## src/rtl/seq_mult_param.sv

```systemverilog
// seq_mult_param: sequential shift-and-add multiplier, WIDTH x WIDTH -> 2*WIDTH.
//
// Ports:
//   clk          rising-edge clock
//   rst          synchronous active-high reset
//   start        operation request, accepted only when idle
//   signed_mode  1 = two's-complement operands, 0 = unsigned (sampled with start)
//   cand, er     multiplicand / multiplier (sampled with start)
//   busy         high while an operation is running (RUN and DONE states)
//   done         one-cycle pulse: multi holds a new product
//   multi        registered 2*WIDTH-bit product, held until the next product
//
// Optional feature: define SEQ_MULT_EARLY_TERM_EN to finish as soon as the
// remaining multiplier bits are all zero (product values are unchanged).
//
// Timing: start sampled at edge k -> RUN at edges k+1..k+WIDTH, multi loaded
// on the last RUN edge, done visible after edge k+WIDTH+1.
module seq_mult_param #(
  parameter int unsigned WIDTH = 32
) (
  input  logic                 clk,
  input  logic                 rst,
  input  logic                 start,
  input  logic                 signed_mode,
  input  logic [WIDTH-1:0]     cand,
  input  logic [WIDTH-1:0]     er,
  output logic                 busy,
  output logic                 done,
  output logic [2*WIDTH-1:0]   multi
);

  localparam int unsigned CW = $clog2(WIDTH + 1);

  typedef enum logic [1:0] {IDLE, RUN, DONE} state_t;

  state_t               state_q,  state_d;
  logic [2*WIDTH-1:0]   mcand_q,  mcand_d;
  logic [WIDTH-1:0]     mplier_q, mplier_d;
  logic [2*WIDTH-1:0]   acc_q,    acc_d;
  logic [CW-1:0]        cnt_q,    cnt_d;
  logic                 sign_q,   sign_d;
  logic [2*WIDTH-1:0]   multi_q,  multi_d;
  logic                 busy_q,   busy_d;
  logic                 done_q,   done_d;

  logic [WIDTH-1:0]     cand_mag, er_mag;
  logic [2*WIDTH-1:0]   acc_sum;
  logic                 last_run;

  // Absolute values; -2^(WIDTH-1) maps to 2^(WIDTH-1), which fits unsigned.
  always_comb begin
    cand_mag = (signed_mode && cand[WIDTH-1]) ? (~cand + WIDTH'(1)) : cand;
    er_mag   = (signed_mode && er[WIDTH-1])   ? (~er + WIDTH'(1))   : er;
  end

  always_comb begin
    state_d  = state_q;
    mcand_d  = mcand_q;
    mplier_d = mplier_q;
    acc_d    = acc_q;
    cnt_d    = cnt_q;
    sign_d   = sign_q;
    multi_d  = multi_q;
    acc_sum  = mplier_q[0] ? (acc_q + mcand_q) : acc_q;
    last_run = 1'b0;

    unique case (state_q)
      IDLE: begin
        if (start) begin
          mcand_d  = {{WIDTH{1'b0}}, cand_mag};
          mplier_d = er_mag;
          sign_d   = signed_mode & (cand[WIDTH-1] ^ er[WIDTH-1]);
          acc_d    = '0;
          cnt_d    = '0;
          state_d  = RUN;
        end
      end
      RUN: begin
        acc_d    = acc_sum;
        mcand_d  = mcand_q << 1;
        mplier_d = mplier_q >> 1;
        cnt_d    = cnt_q + CW'(1);
`ifdef SEQ_MULT_EARLY_TERM_EN
        last_run = (mplier_d == '0);
`else
        last_run = (cnt_q == CW'(WIDTH - 1));
`endif
        if (last_run) begin
          multi_d = sign_q ? (~acc_sum + (2*WIDTH)'(1)) : acc_sum;
          state_d = DONE;
        end
      end
      DONE: state_d = IDLE;
      default: state_d = IDLE;
    endcase

    // Outputs are registered from the next state, so busy tracks RUN/DONE
    // and done pulses in the cycle after DONE, when multi is already valid.
    busy_d = (state_d != IDLE);
    done_d = (state_q == DONE);
  end

  always_ff @(posedge clk) begin
    if (rst) begin
      state_q  <= IDLE;
      mcand_q  <= '0;
      mplier_q <= '0;
      acc_q    <= '0;
      cnt_q    <= '0;
      sign_q   <= 1'b0;
      multi_q  <= '0;
      busy_q   <= 1'b0;
      done_q   <= 1'b0;
    end else begin
      state_q  <= state_d;
      mcand_q  <= mcand_d;
      mplier_q <= mplier_d;
      acc_q    <= acc_d;
      cnt_q    <= cnt_d;
      sign_q   <= sign_d;
      multi_q  <= multi_d;
      busy_q   <= busy_d;
      done_q   <= done_d;
    end
  end

  assign busy  = busy_q;
  assign done  = done_q;
  assign multi = multi_q;

endmodule

```

## config.mk

```make
export PLATFORM = asap7
export DESIGN_NAME = seq_mult_param
export DESIGN_NICKNAME = d
export VERILOG_FILES = /design/src/rtl/seq_mult_param.sv
export SDC_FILE = /design/constraint.sdc
export NUM_CORES = 1
export LEC_CHECK = 0
export ABC_AREA = 1
export BUFFER_PORTS_ARGS = -buffer_cell BUFx2_ASAP7_75t_R
export CORE_AREA = 1 1 31.7 31.9
export CORNER = BC
export DETAILED_ROUTE_END_ITERATION = 10
export DIE_AREA = 0 0 32.7 32.9
export GPL_ROUTABILITY_DRIVEN = 0
export MAX_ROUTING_LAYER = M5
export PLACE_DENSITY_LB_ADDON = 0.3
export SYNTH_ARGS = -nofsm -noshare
export SYNTH_HDL_FRONTEND = slang
export SYNTH_SLANG_ARGS = --single-unit
export TNS_END_PERCENT = 100
```

## constraint.sdc

```tcl
# times in ps, capacitances in fF
create_clock -name clk -period 510 [get_ports clk]
set_input_delay 153 -clock clk [delete_from_list [all_inputs] [get_ports clk]]
set_output_delay 153 -clock clk [all_outputs]
set_load 0.5 [all_outputs]
```

## asap7_excerpts/config.mk

```make
# Some lines of asap7/config.mk
# A value set with ?= is a default, which the design's own settings replace.
export DONT_USE_CELLS          = *x1p*_ASAP7* *xp*_ASAP7*
export DONT_USE_CELLS          += SDF* ICG*
export MIN_ROUTING_LAYER       ?= M2
export MIN_CLK_ROUTING_LAYER   ?= M4
export MAX_ROUTING_LAYER       ?= M7
```

## asap7_excerpts/tech.lef

```lef
# Some lines of asap7/lef/asap7_tech_1x_201209.lef
LAYER M2
  TYPE ROUTING ;
  DIRECTION HORIZONTAL ;
  WIDTH 0.018 ;
  PITCH 0.045 0.036 ;
END M2
LAYER M3
  TYPE ROUTING ;
  DIRECTION VERTICAL ;
  PITCH 0.036 ;
  WIDTH 0.018 ;
END M3
LAYER M4
  TYPE ROUTING ;
  DIRECTION HORIZONTAL ;
  PITCH 0.048 ;
  WIDTH 0.024 ;
END M4
LAYER M5
  TYPE ROUTING ;
  DIRECTION VERTICAL ;
  PITCH 0.048 ;
  WIDTH 0.024 ;
END M5
LAYER M6
  TYPE ROUTING ;
  DIRECTION HORIZONTAL ;
  PITCH 0.064 ;
  WIDTH 0.032 ;
END M6
LAYER M7
  TYPE ROUTING ;
  DIRECTION VERTICAL ;
  PITCH 0.064 ;
  WIDTH 0.032 ;
  TYPE ROUTING ;
  DIRECTION VERTICAL ;
END M7
# Some lines of asap7/lef/asap7sc7p5t_28_R_1x_220121a.lef
SITE asap7sc7p5t
  CLASS CORE ;
  SIZE 0.054 BY 0.270 ;
END asap7sc7p5t
```

## asap7_excerpts/setRC.tcl

```tcl
# Some lines of asap7/setRC.tcl
# Resistance in kohm and capacitance in fF, per um of wire. Final timing uses extracted values instead.
set_layer_rc -layer M2 -resistance 4.62311E-02 -capacitance 1.84542E-01
set_layer_rc -layer M3 -resistance 3.63251E-02 -capacitance 1.53955E-01
set_layer_rc -layer M4 -resistance 2.03083E-02 -capacitance 1.89434E-01
set_layer_rc -layer M5 -resistance 1.93005E-02 -capacitance 1.71593E-01
set_layer_rc -layer M6 -resistance 1.18619E-02 -capacitance 1.76146E-01
set_layer_rc -layer M7 -resistance 1.25311E-02 -capacitance 1.47030E-01
set_wire_rc -signal -resistance 3.23151E-02 -capacitance 1.73323E-01
set_wire_rc -clock -resistance 5.13971E-02 -capacitance 1.44549E-01
```

## asap7_excerpts/cells.lib

```liberty
/* Parts of the Liberty data used for synthesis and timing (excerpt, values as in the source).
   Cells: for some kinds of gate, the type with the most instances after synthesis (run 1). It also
   covers part of the worst setup path after synthesis (run 1). Some of that path's arcs have their
   delay table, in full. All files have the units and conditions of the first. Everything else is
   left out. */
/* asap7/lib/NLDM/asap7sc7p5t_AO_RVT_FF_nldm_211120.lib.gz */
library (asap7sc7p5t_AO_RVT_FF_nldm_211120) {
  delay_model : table_lookup;
  capacitive_load_unit (1,ff);
  leakage_power_unit : "1pW";
  time_unit : "1ps";
  voltage_unit : "1V";
  input_threshold_pct_fall : 50;
  input_threshold_pct_rise : 50;
  nom_temperature : 0;
  nom_voltage : 0.77;
  output_threshold_pct_fall : 50;
  output_threshold_pct_rise : 50;
  slew_lower_threshold_pct_fall : 10;
  slew_lower_threshold_pct_rise : 10;
  slew_upper_threshold_pct_fall : 90;
  slew_upper_threshold_pct_rise : 90;
  operating_conditions (PVT_0P77V_0C) {
    process : 1;
    temperature : 0;
    voltage : 0.77;
  }
  lu_table_template (delay_template_7x7_x1) {
    variable_1 : input_net_transition;
    variable_2 : total_output_net_capacitance;
  }
  cell (AOI21x1_ASAP7_75t_R) {
    area : 0.11664;
    leakage_power () {
      value : 80.7926;
    }
    pin (Y) {
      direction : output;
      function : "(!A1 * !B) + (!A2 * !B)";
      timing () {
        related_pin : "A2";
        timing_sense : negative_unate;
        timing_type : combinational;
        cell_fall (delay_template_7x7_x1) {
          index_1 ("5, 10, 20, 40, 80, 160, 320");
          index_2 ("0.36, 0.72, 1.44, 2.88, 5.76, 11.52, 23.04");
          values ( \
            "5.28739, 6.04325, 7.53782, 10.4532, 16.2292, 27.7124, 50.6482", \
            "6.09042, 6.92913, 8.51255, 11.4528, 17.2284, 28.7081, 51.6415", \
            "7.27869, 8.257, 10.0469, 13.3079, 19.2672, 30.7599, 53.7138", \
            "8.80713, 10.0276, 12.2812, 16.0728, 22.8223, 34.6304, 57.8211", \
            "10.6259, 12.1806, 15.0858, 19.9442, 28.0086, 41.7777, 65.9898", \
            "12.4408, 14.5163, 18.3379, 24.6605, 35.0639, 52.0002, 79.5006", \
            "13.6855, 16.3585, 21.3921, 29.8121, 43.5337, 65.3478, 99.3846" \
          );
        }
      }
    }
    pin (A1) {
      direction : input;
      capacitance : 1.23979;
      rise_capacitance : 1.22328;
      fall_capacitance : 1.23979;
    }
    pin (A2) {
      direction : input;
      capacitance : 1.08977;
      rise_capacitance : 1.08884;
      fall_capacitance : 1.08977;
    }
    pin (B) {
      direction : input;
      capacitance : 1.24162;
      rise_capacitance : 1.24162;
      fall_capacitance : 1.23913;
    }
  }
}
/* asap7/lib/NLDM/asap7sc7p5t_INVBUF_RVT_FF_nldm_220122.lib.gz */
library (asap7sc7p5t_INVBUF_RVT_FF_nldm_211120) {
  cell (INVx1_ASAP7_75t_R) {
    area : 0.04374;
    leakage_power () {
      value : 32.6162;
    }
    pin (Y) {
      direction : output;
      function : "!A";
    }
    pin (A) {
      direction : input;
      capacitance : 0.683716;
      rise_capacitance : 0.683678;
      fall_capacitance : 0.683716;
    }
  }
}
/* asap7/lib/NLDM/asap7sc7p5t_SIMPLE_RVT_FF_nldm_211120.lib.gz */
library (asap7sc7p5t_SIMPLE_RVT_FF_nldm_250407) {
  lu_table_template (delay_template_7x7) {
    variable_1 : input_net_transition;
    variable_2 : total_output_net_capacitance;
  }
  cell (NOR2x1_ASAP7_75t_R) {
    area : 0.08748;
    cell_leakage_power : 45.8729;
    leakage_power () {
      value : 45.8729;
    }
    pin (Y) {
      direction : output;
      function : "(!A * !B)";
    }
    pin (A) {
      direction : input;
      capacitance : 1.08944;
      rise_capacitance : 1.05275;
      fall_capacitance : 1.08944;
    }
    pin (B) {
      direction : input;
      capacitance : 1.10419;
      rise_capacitance : 1.10419;
      fall_capacitance : 1.10223;
    }
  }
  cell (OR4x1_ASAP7_75t_R) {
    area : 0.10206;
    pin (Y) {
      direction : output;
      function : "(A) + (B) + (C) + (D)";
      timing () {
        related_pin : "A";
        timing_sense : positive_unate;
        timing_type : combinational;
        cell_fall (delay_template_7x7) {
          index_1 ("5, 10, 20, 40, 80, 160, 320");
          index_2 ("0.72, 1.44, 2.88, 5.76, 11.52, 23.04, 46.08");
          values ( \
            "21.6998, 24.5747, 29.284, 37.2037, 51.3206, 78.2612, 131.569", \
            "22.7491, 25.6279, 30.3266, 38.2458, 52.3677, 79.3021, 132.608", \
            "25.4538, 28.3186, 33.0125, 40.9382, 55.0602, 81.9959, 135.314", \
            "30.3312, 33.297, 38.0753, 46.0905, 60.2347, 87.1943, 140.498", \
            "37.6556, 40.5978, 45.3613, 53.4889, 67.9403, 95.1434, 148.431", \
            "48.9856, 52.0806, 56.9736, 65.1252, 79.5009, 106.748, 160.398", \
            "67.2928, 70.6477, 75.931, 84.2752, 98.6505, 125.812, 179.486" \
          );
        }
      }
    }
    pin (A) {
      direction : input;
      capacitance : 0.65693;
      rise_capacitance : 0.65693;
      fall_capacitance : 0.65538;
    }
    pin (B) {
      direction : input;
      capacitance : 0.613645;
      rise_capacitance : 0.602144;
      fall_capacitance : 0.613645;
    }
    pin (C) {
      direction : input;
      capacitance : 0.612334;
      rise_capacitance : 0.599666;
      fall_capacitance : 0.612334;
    }
    pin (D) {
      direction : input;
      capacitance : 0.630443;
      rise_capacitance : 0.61667;
      fall_capacitance : 0.630443;
    }
  }
}
```

* Use of the excerpt's cells after synthesis (run 1)
Instances and area:
- INVx1 | count 506, area of all instances 22.132 um2
- NOR2x1 | count 369, area of all instances 32.280 um2
- AOI21x1 | count 291, area of all instances 33.942 um2
- OR4x1 | count 4, area of all instances 0.408 um2
- types not in the excerpt (40) | count 1812, area of all instances 238.835 um2
- all cells | count 2982, area of all instances 327.598 um2

* Cell delays on the worst setup path before layout (run 1)
No wires, ideal clock.
Start of the path: kind input to register, arrival at the input port 153.0 ps
Arcs:
- INVx1 | pins A to Y, edge in and out fall to rise, input transition 0.0 ps, output load 2.48 fF, arc delay 8.2 ps, arrival at the output 161.2 ps
- AND3x1 | pins C to Y, edge in and out rise to rise, input transition 15.7 ps, output load 2.38 fF, arc delay 24.0 ps, arrival at the output 185.2 ps
- AND3x1 | pins A to Y, edge in and out rise to rise, input transition 18.6 ps, output load 1.87 fF, arc delay 23.4 ps, arrival at the output 208.6 ps
- INVx1 | pins A to Y, edge in and out rise to fall, input transition 15.8 ps, output load 1.74 fF, arc delay 10.0 ps, arrival at the output 218.7 ps
- OR4x1 | pins A to Y, edge in and out fall to fall, input transition 12.4 ps, output load 2.85 fF, arc delay 30.8 ps, arrival at the output 249.5 ps
- NOR2x1 | pins B to Y, edge in and out fall to rise, input transition 20.6 ps, output load 2.18 fF, arc delay 14.3 ps, arrival at the output 263.8 ps
- NAND2x1 | pins B to Y, edge in and out rise to fall, input transition 19.0 ps, output load 1.66 fF, arc delay 10.3 ps, arrival at the output 274.2 ps
- NOR2x1 | pins B to Y, edge in and out fall to rise, input transition 13.5 ps, output load 2.38 fF, arc delay 12.9 ps, arrival at the output 287.1 ps
- AND3x1 | pins A to Y, edge in and out rise to rise, input transition 18.4 ps, output load 3.37 fF, arc delay 27.9 ps, arrival at the output 314.9 ps
- NAND2x1 | pins B to Y, edge in and out rise to fall, input transition 24.2 ps, output load 2.34 fF, arc delay 13.0 ps, arrival at the output 328.0 ps
- NOR2x1 | pins B to Y, edge in and out fall to rise, input transition 17.2 ps, output load 4.42 fF, arc delay 19.5 ps, arrival at the output 347.4 ps
- NAND3x1 | pins A to Y, edge in and out rise to fall, input transition 30.0 ps, output load 2.84 fF, arc delay 15.4 ps, arrival at the output 362.8 ps
- NAND2x1 | pins B to Y, edge in and out fall to rise, input transition 22.2 ps, output load 3.74 fF, arc delay 20.2 ps, arrival at the output 383.0 ps
- NAND2x1 | pins B to Y, edge in and out rise to fall, input transition 27.4 ps, output load 3.89 fF, arc delay 17.6 ps, arrival at the output 400.6 ps
- NOR2x1 | pins B to Y, edge in and out fall to rise, input transition 24.2 ps, output load 1.09 fF, arc delay 11.1 ps, arrival at the output 411.7 ps
- AOI21x1 | pins A2 to Y, edge in and out rise to fall, input transition 14.3 ps, output load 1.08 fF, arc delay 8.3 ps, arrival at the output 420.1 ps
- NAND2x1 | pins B to Y, edge in and out fall to rise, input transition 14.9 ps, output load 1.09 fF, arc delay 10.2 ps, arrival at the output 430.2 ps
- AOI21x1 | pins A2 to Y, edge in and out rise to fall, input transition 12.9 ps, output load 0.62 fF, arc delay 7.1 ps, arrival at the output 437.3 ps
At the end point: data arrival time 437.3 ps, data required time 498.5 ps, slack 61.2 ps

==> insert_results.sql, run 1 <==
INSERT INTO impl_metrics (metric_group, metric, value, unit) VALUES
('setup_path', 'worstSetupEndpointType', 'flip-flop', ''),
('clock_network', 'cts.sink_count', '235', ''),
('setup_path', 'crit_required', '565', 'ps'),
('detailed_routing', 'iter_0_drt_violations', '382', ''),
('floorplanning', 'start_util', '34.70', '%'),
('setup_path', 'reg2reg_to', 'multi[58]', ''),
('detailed_routing', 'm2Wirelength', '3406', 'um'),
('timing', 'timing.final.hold_violations', '0', ''),
('logic_synthesis', 'synthesis.area_per_instance', '0.1099', 'um2'),
('timing', 'maxSlewViolCount', '0', ''),
('floorplanning', 'core-area', '944.1', 'um2'),
('setup_path', 'worstPathArrival', '519', 'ps'),
('detailed_routing', 'drc_errors', '0', ''),
('worst_hold_path', 'timing.hold.worst.start', 'multi[36]', ''),
('setup_path', 'reg2reg_slack', '46', 'ps'),
('clock_network', 'number_of_cells_upsized_or_downsized_after_cts', '0', ''),
('detailed_routing', 'detail_route.vias_per_cell', '7.290', ''),
('timing', 'headroom_to_the_max_slew_limit', '38.53', '%'),
('logic_synthesis', 'synth.yosys.warnings', '1', ''),
('logic_synthesis', 'yosys.area.top_type_share', '20.92', '%'),
('logic_synthesis', 'synth.cell_area', '327.6', 'um2'),
('detailed_routing', 'detail_route.first_pass.iterations', '4', ''),
('logic_synthesis', 'postSynthNetCount', '3051', ''),
('global_routing', 'grt_pass1_vias', '21511', ''),
('power_and_ir_drop', 'power_per_cell_area', '4913', 'nW/um2'),
('logic_synthesis', 'synth_area_leaders', 'DFFHQNx1_ASAP7_75t_R, AOI21x1_ASAP7_75t_R, NOR2x1_ASAP7_75t_R', ''),
('finish', 'num-fill-cells', '4891', ''),
('logic_synthesis', 'synth_area_leader_cell', 'DFFHQNx1_ASAP7_75t_R', ''),
('detailed_routing', 'wl_m4', '496', 'um'),
('logic_synthesis', 'ys_seq_area_share', '20.92', '%'),
('logic_synthesis', 'synth_top_flop_cell', 'DFFHQNx1_ASAP7_75t_R', ''),
('worst_hold_path', 'min_to', 'multi[36]', ''),
('run_status', 'run_status', 'finished, final reports clean', ''),
('power_and_ir_drop', 'p_leak', '232.1', 'nW'),
('clock_network', 'cts_setup_buffers', '0', ''),
('finish', 'layoutNonFillerInstCount', '3323', ''),
('detailed_routing', 'm3_length', '4029', 'um'),
('timing', 'setup_repair_after_global_routing_missed_its_margin', 'false', ''),
('detailed_routing', 'routed_wire_length_per_instance', '2.442', 'um'),
('timing', 'min_period_over_period', '91.07', '%'),
('global_routing', 'wire_length_of_the_first_global_routing_pass', '12160', 'um'),
('floorplanning', 'fp.dieH', '32.90', 'um'),
('logic_synthesis', 'syn_inst', '2982', ''),
('setup_path', 'setup.worst_path.class', 'reg2reg', ''),
('timing', 'finalWorstSetupSlack', '45.55', 'ps'),
('finish', 'area_growth', '5.092', '%'),
('setup_path', 'worstReg2RegStart', 'mplier_q[0]', ''),
('placement', 'post-place-cells', '3296', ''),
('timing', 'timing.final.crit_period', '464.5', 'ps'),
('floorplanning', 'die_w', '32.70', 'um'),
('clock_network', 'ctsLongestPathBuffers', '3', ''),
('floorplanning', 'num_io_pins', '134', ''),
('setup_path', 'cell_depth_of_the_worst_flop_to_flop_path', '16', ''),
('logic_synthesis', 'yosys-top-cells-count', 'INVx1_ASAP7_75t_R, NOR2x1_ASAP7_75t_R, AOI21x1_ASAP7_75t_R', ''),
('worst_hold_path', 'holdPathStages', '2', ''),
('setup_path', 'startpoint_type', 'flip-flop', ''),
('finish', 'antenna-diode-count', '0', ''),
('logic_synthesis', 'yosysMostFrequentCell', 'INVx1_ASAP7_75t_R', ''),
('floorplanning', 'design.die.area', '1076', 'um2'),
('finish', 'drive_gt1_share', '26.47', '%'),
('placement', 'dp_hpwl', '6560', 'um'),
('clock_network', 'tritoncts', 'built', ''),
('worst_hold_path', 'min-delay-path-class', 'reg2reg', ''),
('clock_network', 'cts_root_buf', 'BUFx8_ASAP7_75t_R', ''),
('clock_network', 'clock_latency_on_the_worst_skew_pair', '69', 'ps'),
('detailed_routing', 'drt-total-wl', '8116', 'um'),
('placement', 'placement.io_buffers', '133', ''),
('timing', 'worst_slew_pin_slew', '196.7', 'ps'),
('finish', 'finish.net_count', '3097', ''),
('power_and_ir_drop', 'vdd.ir_drop.worst', '2.858', 'mV'),
('floorplanning', 'placementRows', '114', '');
==> how the worst max path moves through the flow <==
stage                               to   startpoint  depth (start not counted)
after detailed placement  mplier_q[28]        er[1]                         19
after global placement    mplier_q[28]        er[2]                         19
after floorplan           mplier_q[28]        er[2]                         18
final                        multi[58]  mplier_q[0]                         16
after global routing         multi[58]  mplier_q[0]                         16
after CTS                    multi[50]     acc_q[1]                         20
==> flip-flops by register name, indices dropped and copies added, names as in the netlist <==
register	cells
acc_q	64
mcand_q	64
multi	64
mplier_q	32
cnt_q	6
state_q	2
busy	1
done	1
sign_q	1
==> report_power, final <==
part | total, W | internal [W] | switching (W)
Combinational | 0.000361 | 0.000140 | 0.000222
Clock | 0.000601 | 0.000321 | 0.000280
Sequential | 0.000729 | 0.000715 | 0.0000142
==> cells by family after synthesis <==
group / synth area share [%]
adder cells (fa/ha/maj): 1.464
buffers and inverters: 10.36
AND/OR/NAND/NOR: 27.57
flip-flops: 20.92
AO/OA/AOI/OAI: 31.29
XOR/XNOR: 8.394
==> metrics by stage <==
stage / power [W] / instance area, um2 / utilization [%] / hold WS [ps]
3_3_place_gp: 0.001111 / 337.3 / 35.73 / 45.69
2_1_floorplan: 0.001064 / 327.6 / - / 44.07
5_1_grt: 0.001734 / 344.3 / 36.47 / 48.16
4_1_cts: 0.001698 / 344.0 / 36.43 / 45.88
3_5_place_dp: 0.001112 / 337.3 / 35.73 / 45.31
6_report: 0.001691 / 344.3 / 36.47 / 45.85
==> cell type report <==
class | instances | area, um2 | share of cell area [%]
repair buffers | 159 | 12.55 | 3.646
well taps | 286 | 8.340 | 2.422
clock inverters | 5 | 0.9623 | 0.2795
multi-input cells | 2096 | 225.1 | 65.40
clock buffers | 21 | 5.657 | 1.643
flip-flops and latches | 235 | 68.54 | 19.91
inverters | 521 | 23.08 | 6.704
==> critical path, stage by stage, from the launching register on <==
cell and delay, ps:
DFFHQNx1_ASAP7_75t_R 54, BUFx3_ASAP7_75t_R 34, INVx3_ASAP7_75t_R 19, BUFx6f_ASAP7_75t_R 35
BUFx16f_ASAP7_75t_R 33, BUFx3_ASAP7_75t_R 49, NOR2x1_ASAP7_75t_R 12, INVx1_ASAP7_75t_R 8
NAND2x1_ASAP7_75t_R 22, INVx1_ASAP7_75t_R 18, NAND2x1_ASAP7_75t_R 17, NOR2x1_ASAP7_75t_R 21
AOI21x1_ASAP7_75t_R 15, INVx1_ASAP7_75t_R 18, NAND3x1_ASAP7_75t_R 18, AOI21x1_ASAP7_75t_R 10
AOI21x1_ASAP7_75t_R 11
==> metal layers <==
| layer | GRT usage (%) | part of all wire, % | up-vias |
|---|---|---|---|
| M7 | - | 0 | - |
| M6 | - | 0 | 0 |
| M5 | 1.267 | 2.3 | 0 |
| M4 | 1.558 | 6.1 | 108 |
| M3 | 18.79 | 50 | 952 |
| M2 | 21.38 | 42 | 13486 |
| M1 | - | - | 9679 |
==> placed cells by master (no fill, tap or decap), drive strengths merged, types with 4 or more instances in the layout <==
cell type  Yosys  final
AO21         163    163
AO32         108    108
DFFHQN       235    235
AOI21        291    291
AND2         214    214
OR4            4      4
XNOR2         50     50
OAI22          6      6
INV          521    524
NAND2        269    269
AOI22          9      9
BUF          130    180
AND4           5      5
MAJ           35     35
NOR3           7      7
NAND3         41     41
OA211         13     13
AO31           4      4
OAI21        194    194
XOR2         120    120
OR2            8      8
AND3          28     28
OA21         135    135
NOR2         386    386
No activity file was read; power rests on OpenSTA's default activity.
==> run 2: changes to the inputs <==
- SETUP_SLACK_MARGIN: not set -> 50.0
==> run 2 against run 1 <==
  * Clock skew is 0.23 ps higher
  * Worst hold slack better by 0.073 ps
  * Critical path depth unchanged
  * First-iteration DRC count shrank 6.5%
  * Sequential cell count unchanged
==> insert_results.sql, run 2 (synthesized netlist as in run 1, its figures left out) <==
INSERT INTO impl_metrics (metric_group, metric, value, unit) VALUES
('clock_network', 'tritoncts', 'built', ''),
('detailed_routing', 'detail_route.vias_per_cell', '7.271', ''),
('detailed_routing', 'routed_wire_length_per_instance', '2.439', 'um'),
('global_routing', 'grt_pass1_vias', '21511', ''),
('setup_path', 'cell_depth_of_the_worst_flop_to_flop_path', '16', ''),
('placement', 'placed_cell_area', '337.3', 'um2'),
('power_and_ir_drop', 'vdd.ir_drop.worst', '2.856', 'mV'),
('detailed_routing', 'antenna_violating_nets_post_route', '0', ''),
('clock_network', 'htree_levels', '1', ''),
('finish', 'finalInstanceArea', '345.0', 'um2'),
('finish', 'area_growth', '5.305', '%'),
('finish', 'final_common_cell', 'INVx1_ASAP7_75t_R', ''),
('power_and_ir_drop', 'power_per_cell_area', '4913', 'nW/um2'),
('setup_path', 'worstPathArrival', '499', 'ps'),
('placement', 'dp_hpwl', '6560', 'um'),
('global_routing', 'wire_length_of_the_first_global_routing_pass', '12160', 'um'),
('detailed_routing', 'iter_0_drt_violations', '357', ''),
('clock_network', 'cts-buffers-inserted', '15', ''),
('timing', 'clock.fmax', '2.250', 'GHz'),
('setup_path', 'startpoint_type', 'flip-flop', ''),
('floorplanning', 'design.die.area', '1076', 'um2'),
('timing', 'fin_worst_skew', '8.224', 'ps'),
('timing', 'min_period_over_period', '87.17', '%'),
('floorplanning', 'fp.dieH', '32.90', 'um'),
('setup_path', 'crit_required', '565', 'ps'),
('timing', 'maxSlewViolCount', '0', ''),
('timing', 'worst_slew_pin_slew', '197.2', 'ps'),
('timing', 'timing.final.crit_period', '444.5', 'ps'),
('global_routing', 'grt_start_max_net_pins', '111', ''),
('finish', 'drive_gt1_share', '26.66', '%'),
('floorplanning', 'placementRows', '114', ''),
('setup_path', 'worstSetupEndpointType', 'flip-flop', ''),
('clock_network', 'clock_latency_on_the_worst_skew_pair', '69', 'ps'),
('setup_path', 'critical_path.max_fanout', '54', ''),
('worst_hold_path', 'min-delay-path-class', 'reg2reg', ''),
('placement', 'post-place-cells', '3296', ''),
('floorplanning', 'die_w', '32.70', 'um'),
('run_status', 'run_status', 'finished, final reports clean', ''),
('clock_network', 'cts.hold.buffers_added', '0', ''),
('clock_network', 'cts.sink_count', '235', ''),
('timing', 'setup_viol', '0', ''),
('power_and_ir_drop', 'p_leak', '233.0', 'nW'),
('clock_network', 'cts.clk_slew.worst_paths', '15', 'ps'),
('clock_network', 'ctsLongestPathBuffers', '3', ''),
('clock_network', 'cts_root_buf', 'BUFx8_ASAP7_75t_R', ''),
('timing', 'fin_worst_hold_slack', '45.92', 'ps'),
('detailed_routing', 'drt-total-wl', '8117', 'um'),
('timing', 'headroom_to_the_max_slew_limit', '38.38', '%'),
('floorplanning', 'core-area', '944.1', 'um2'),
('power_and_ir_drop', 'finalPower', '0.001695', 'W'),
('detailed_routing', 'detail_route.first_pass.iterations', '4', ''),
('setup_path', 'setup.worst_path.class', 'reg2reg', ''),
('run', 'timing.max_cap.violations', '0', ''),
('detailed_routing', 'via_count', '24199', ''),
('finish', 'finish.net_count', '3102', ''),
('floorplanning', 'num_io_pins', '134', ''),
('placement', 'placement.io_buffers', '133', ''),
('global_routing', 'globalRoute.totalOverflow', '0', ''),
('timing', 'setup_repair_after_global_routing_missed_its_margin', 'false', ''),
('finish', 'num-fill-cells', '4890', ''),
('worst_hold_path', 'holdPathStages', '2', ''),
('timing', 'fin_tns_setup', '0', 'ps'),
('finish', 'antenna-diode-count', '0', ''),
('global_routing', 'track_usage', '11.60', '%'),
('floorplanning', 'start_util', '34.70', '%'),
('timing', 'timing.final.hold_violations', '0', ''),
('finish', 'layoutNonFillerInstCount', '3328', ''),
('detailed_routing', 'drc_errors', '0', ''),
('finish', 'commonest_cells_after_routing_fill_and_taps_aside', 'INVx1_ASAP7_75t_R, NOR2x1_ASAP7_75t_R, AOI21x1_ASAP7_75t_R', '');
==> run 2: cell types whose count changed in the layout (fill, tap and decap cells not counted) <==
cell                  delta
BUFx3_ASAP7_75t_R        +3
DFFHQNx1_ASAP7_75t_R     -2
BUFx12f_ASAP7_75t_R      +1
BUFx6f_ASAP7_75t_R       +1
DFFHQNx2_ASAP7_75t_R     +2
==> run 2: worst paths after layout <==
check	from	to	slack, ps
worst min-delay path	multi[36]	multi[36]	46
worst min register to register	multi[36]	multi[36]	46
worst max register to register	mplier_q[0]	multi[58]	65
worst max-delay path	mplier_q[0]	multi[58]	65
==> run 2: power by group <==
part	internal (W)	switching, W	total [W]	leakage (nW)
Combinational	0.000142	0.000222	0.000364	188
Sequential	0.000715	0.0000142	0.000729	38.8
Clock	0.000321	0.000281	0.000602	6.09
Total	0.00118	0.000517	0.00169	233
==> run 2: layer usage <==
layer / vias to the layer above / track usage, % / wire [um]
M7: - / - / 0
M6: 0 / - / 0
M5: 0 / 1.267 / 185
M4: 107 / 1.558 / 493
M3: 900 / 18.79 / 4021
M2: 13504 / 21.38 / 3417
M1: 9688 / - / -
==> run 2: cell type report <==
type	instances	area, um2	share of cell area [%]
Multi-Input combinational cell	2096	225.1	65.26
Sequential cell	235	68.57	19.88
Inverter	521	23.08	6.690
Timing Repair Buffer	164	13.22	3.833
Tap cell	286	8.340	2.417
Clock buffer	21	5.657	1.640
Clock inverter	5	0.9623	0.2789
==> run 2: what timing repair did <==
item | 4_1_cts | 5_1_grt
gates resized for setup | 0 | 5
setup endpoints to repair | 0 | 13
setup buffers | 0 | 5
hold endpoints to repair | 0 | 0
==> run 2: through the flow <==
step,utilization (%),setup WS (ps)
after global placement,35.73,36.45
final,36.54,65.46
after CTS,36.43,64.48
after detailed placement,35.73,33.44
after floorplan,-,61.19
after global routing,36.54,51.53
==> run 2: worst max-delay path, stage by stage, from the launching register on <==
cell,delay (ps)
DFFHQNx2_ASAP7_75t_R,52
BUFx3_ASAP7_75t_R,31
INVx3_ASAP7_75t_R,20
BUFx6f_ASAP7_75t_R,35
BUFx16f_ASAP7_75t_R,33
BUFx12f_ASAP7_75t_R,36
NOR2x1_ASAP7_75t_R,9
INVx1_ASAP7_75t_R,7
NAND2x1_ASAP7_75t_R,21
INVx1_ASAP7_75t_R,17
NAND2x1_ASAP7_75t_R,16
NOR2x1_ASAP7_75t_R,21
AOI21x1_ASAP7_75t_R,15
INVx1_ASAP7_75t_R,18
NAND3x1_ASAP7_75t_R,18
AOI21x1_ASAP7_75t_R,10
AOI21x1_ASAP7_75t_R,11
==> run 3: changes to the inputs <==
- CORE_AREA: 1 1 31.7 31.9 -> 1 1 26.7 26.9
- DIE_AREA: 0 0 32.7 32.9 -> 0 0 27.7 27.9
==> run 3 against run 2 <==
  * Global-route usage grew 3.8 points
  * Register-to-register slack is essentially flat
  * Sequential power is essentially flat
  * Via count grew 0.56%
  * Largest cell class unchanged
==> insert_results.sql, run 3 (synthesized netlist as in run 1, its figures left out) <==
INSERT INTO impl_metrics (metric_group, metric, value, unit) VALUES
('run_status', 'run_status', 'finished, final reports clean', ''),
('global_routing', 'wire_length_of_the_first_global_routing_pass', '11820', 'um'),
('power_and_ir_drop', 'vdd.ir_drop.worst', '3.786', 'mV'),
('clock_network', 'ctsLongestPathBuffers', '3', ''),
('detailed_routing', 'via_count', '24335', ''),
('clock_network', 'cts.sink_count', '235', ''),
('global_routing', 'globalRoute.totalOverflow', '0', ''),
('finish', 'final_common_cell', 'INVx1_ASAP7_75t_R', ''),
('floorplanning', 'design.die.area', '772.8', 'um2'),
('detailed_routing', 'routed_wire_length_per_instance', '2.352', 'um'),
('detailed_routing', 'drc_errors', '0', ''),
('detailed_routing', 'iter_0_drt_violations', '411', ''),
('global_routing', 'track_usage', '15.43', '%'),
('placement', 'dp_hpwl', '6196', 'um'),
('clock_network', 'cts_setup_buffers', '0', ''),
('global_routing', 'grt_pass1_vias', '22491', ''),
('setup_path', 'crit_required', '561', 'ps'),
('detailed_routing', 'm2Wirelength', '2886', 'um'),
('detailed_routing', 'antenna_violating_nets_post_route', '0', ''),
('setup_path', 'startpoint_type', 'flip-flop', ''),
('timing', 'maxSlewViolCount', '0', ''),
('timing', 'fin_worst_hold_slack', '46.03', 'ps'),
('global_routing', 'grt_start_max_net_pins', '145', ''),
('worst_hold_path', 'min-delay-path-class', 'reg2reg', ''),
('floorplanning', 'placementRows', '95', ''),
('setup_path', 'critical_path.cell_chain', 'INVx1 > FAx1 > INVx1 > NAND2x1 > AOI21x1 > NAND2x1 > AOI21x1 > AOI21x1 > XOR2x1 > AOI21x1 > NAND2x1 > NOR2x1 > INVx1 > NOR2x2 > AOI21x1 > NOR3x1 > XOR2x2 > AOI21x1', ''),
('floorplanning', 'die_w', '27.70', 'um'),
('finish', 'layoutNonFillerInstCount', '3268', ''),
('power_and_ir_drop', 'power_per_cell_area', '4881', 'nW/um2'),
('setup_path', 'worstPathArrival', '497', 'ps'),
('setup_path', 'worstSetupEndpointType', 'flip-flop', ''),
('timing', 'min_period_over_period', '87.37', '%'),
('finish', 'antenna-diode-count', '0', ''),
('placement', 'place_worst_setup_slack', '22.53', 'ps'),
('clock_network', 'cts_root_buf', 'BUFx8_ASAP7_75t_R', ''),
('timing', 'fin_worst_skew', '7.731', 'ps'),
('setup_path', 'critical-path-slowest-cell', 'DFFHQNx1_ASAP7_75t_R', ''),
('finish', 'finish.net_count', '3091', ''),
('detailed_routing', 'wl_m4', '630', 'um'),
('timing', 'timing.final.hold_violations', '0', ''),
('setup_path', 'critical_path.max_fanout', '5', ''),
('clock_network', 'htree_levels', '1', ''),
('floorplanning', 'start_util', '49.79', '%'),
('run', 'timing.max_cap.violations', '0', ''),
('detailed_routing', 'detail_route.first_pass.iterations', '4', ''),
('finish', 'final_util', '51.89', '%'),
('timing', 'clock.fmax', '2.244', 'GHz'),
('setup_path', 'cpMostUsedCell', 'AOI21x1_ASAP7_75t_R', ''),
('floorplanning', 'core-area', '657.9', 'um2'),
('finish', 'commonest_cells_after_routing_fill_and_taps_aside', 'INVx1_ASAP7_75t_R, NOR2x1_ASAP7_75t_R, AOI21x1_ASAP7_75t_R', ''),
('timing', 'fin_tns_setup', '0', 'ps'),
('clock_network', 'tritoncts', 'built', ''),
('detailed_routing', 'm3_length', '3966', 'um'),
('timing', 'finalWorstSetupSlack', '64.40', 'ps'),
('detailed_routing', 'drt-total-wl', '7686', 'um'),
('floorplanning', 'fp.dieH', '27.90', 'um'),
('setup_path', 'setup.worst_path.class', 'reg2reg', ''),
('clock_network', 'cts-buffers-inserted', '15', ''),
('timing', 'worst_slew_pin_slew', '203.6', 'ps'),
('timing', 'setup_viol', '0', ''),
('timing', 'headroom_to_the_max_slew_limit', '36.39', '%'),
('finish', 'area_growth', '4.210', '%'),
('clock_network', 'cts.clk_slew.worst_paths', '14', 'ps'),
('timing', 'setup_repair_after_global_routing_missed_its_margin', 'false', ''),
('setup_path', 'timing.critical_path.slowest_cell_delay', '53', 'ps'),
('timing', 'timing.final.crit_period', '445.6', 'ps'),
('clock_network', 'clock_latency_on_the_worst_skew_pair', '68', 'ps'),
('power_and_ir_drop', 'p_leak', '230.9', 'nW'),
('placement', 'placement.io_buffers', '133', ''),
('placement', 'post-place-cells', '3243', ''),
('finish', 'drive_gt1_share', '26.34', '%'),
('finish', 'num-fill-cells', '3635', ''),
('detailed_routing', 'detail_route.vias_per_cell', '7.446', ''),
('floorplanning', 'num_io_pins', '134', '');
## run 3: cell type report
type / count / area (um2) / share of cell area [%]
Sequential cell: 235 / 68.56 / 20.08
Multi-Input combinational cell: 2096 / 225.1 / 65.95
Clock inverter: 4 / 0.4520 / 0.1324
Timing Repair Buffer: 153 / 11.68 / 3.421
Clock buffer: 21 / 5.540 / 1.623
Tap cell: 238 / 6.940 / 2.033
Inverter: 521 / 23.08 / 6.761
## run 3: stage by stage
step                instance area, um2  power [W]
floorplan                        327.6   0.001064
global placement                 335.4   0.001104
detailed placement               335.4   0.001108
CTS                              341.4   0.001671
global route                     341.4   0.001706
finish                           341.4   0.001666
## run 3: report_power, final
part	switching (W)	total (W)	internal, W
sequential	0.0000139	0.000729	0.000715
clock	0.000270	0.000581	0.000311
combinational	0.000219	0.000357	0.000137
## run 3: critical path: cells and delay by family, from the launching register on
family	cells	cell delay, ps
buf+inv	3	61
compound gates	6	111
flops	1	53
xor+xnor	2	50
simple gates	6	120
fa+ha+maj	1	26
## run 3: per-layer routing
metal	share of wire [%]	GRT usage, %
M2	38	27.14
M3	52	26.09
M4	8.2	1.896
M5	2.6	1.873
M6	0	-
M7	0	-
## run 3: final timing paths
kind	start	depth (start not counted)	endpoint	slack [ps]
max	mcand_q[1]	18	multi[46]	64
min	multi[62]	2	multi[62]	46
max reg2reg	mcand_q[1]	18	multi[46]	64
min reg2reg	multi[62]	2	multi[62]	46
## run 3: timing repair
item,4_1_cts,5_1_grt
endpoints found under the setup margin,0,4
resized for setup,0,1
hold buffers,0,0
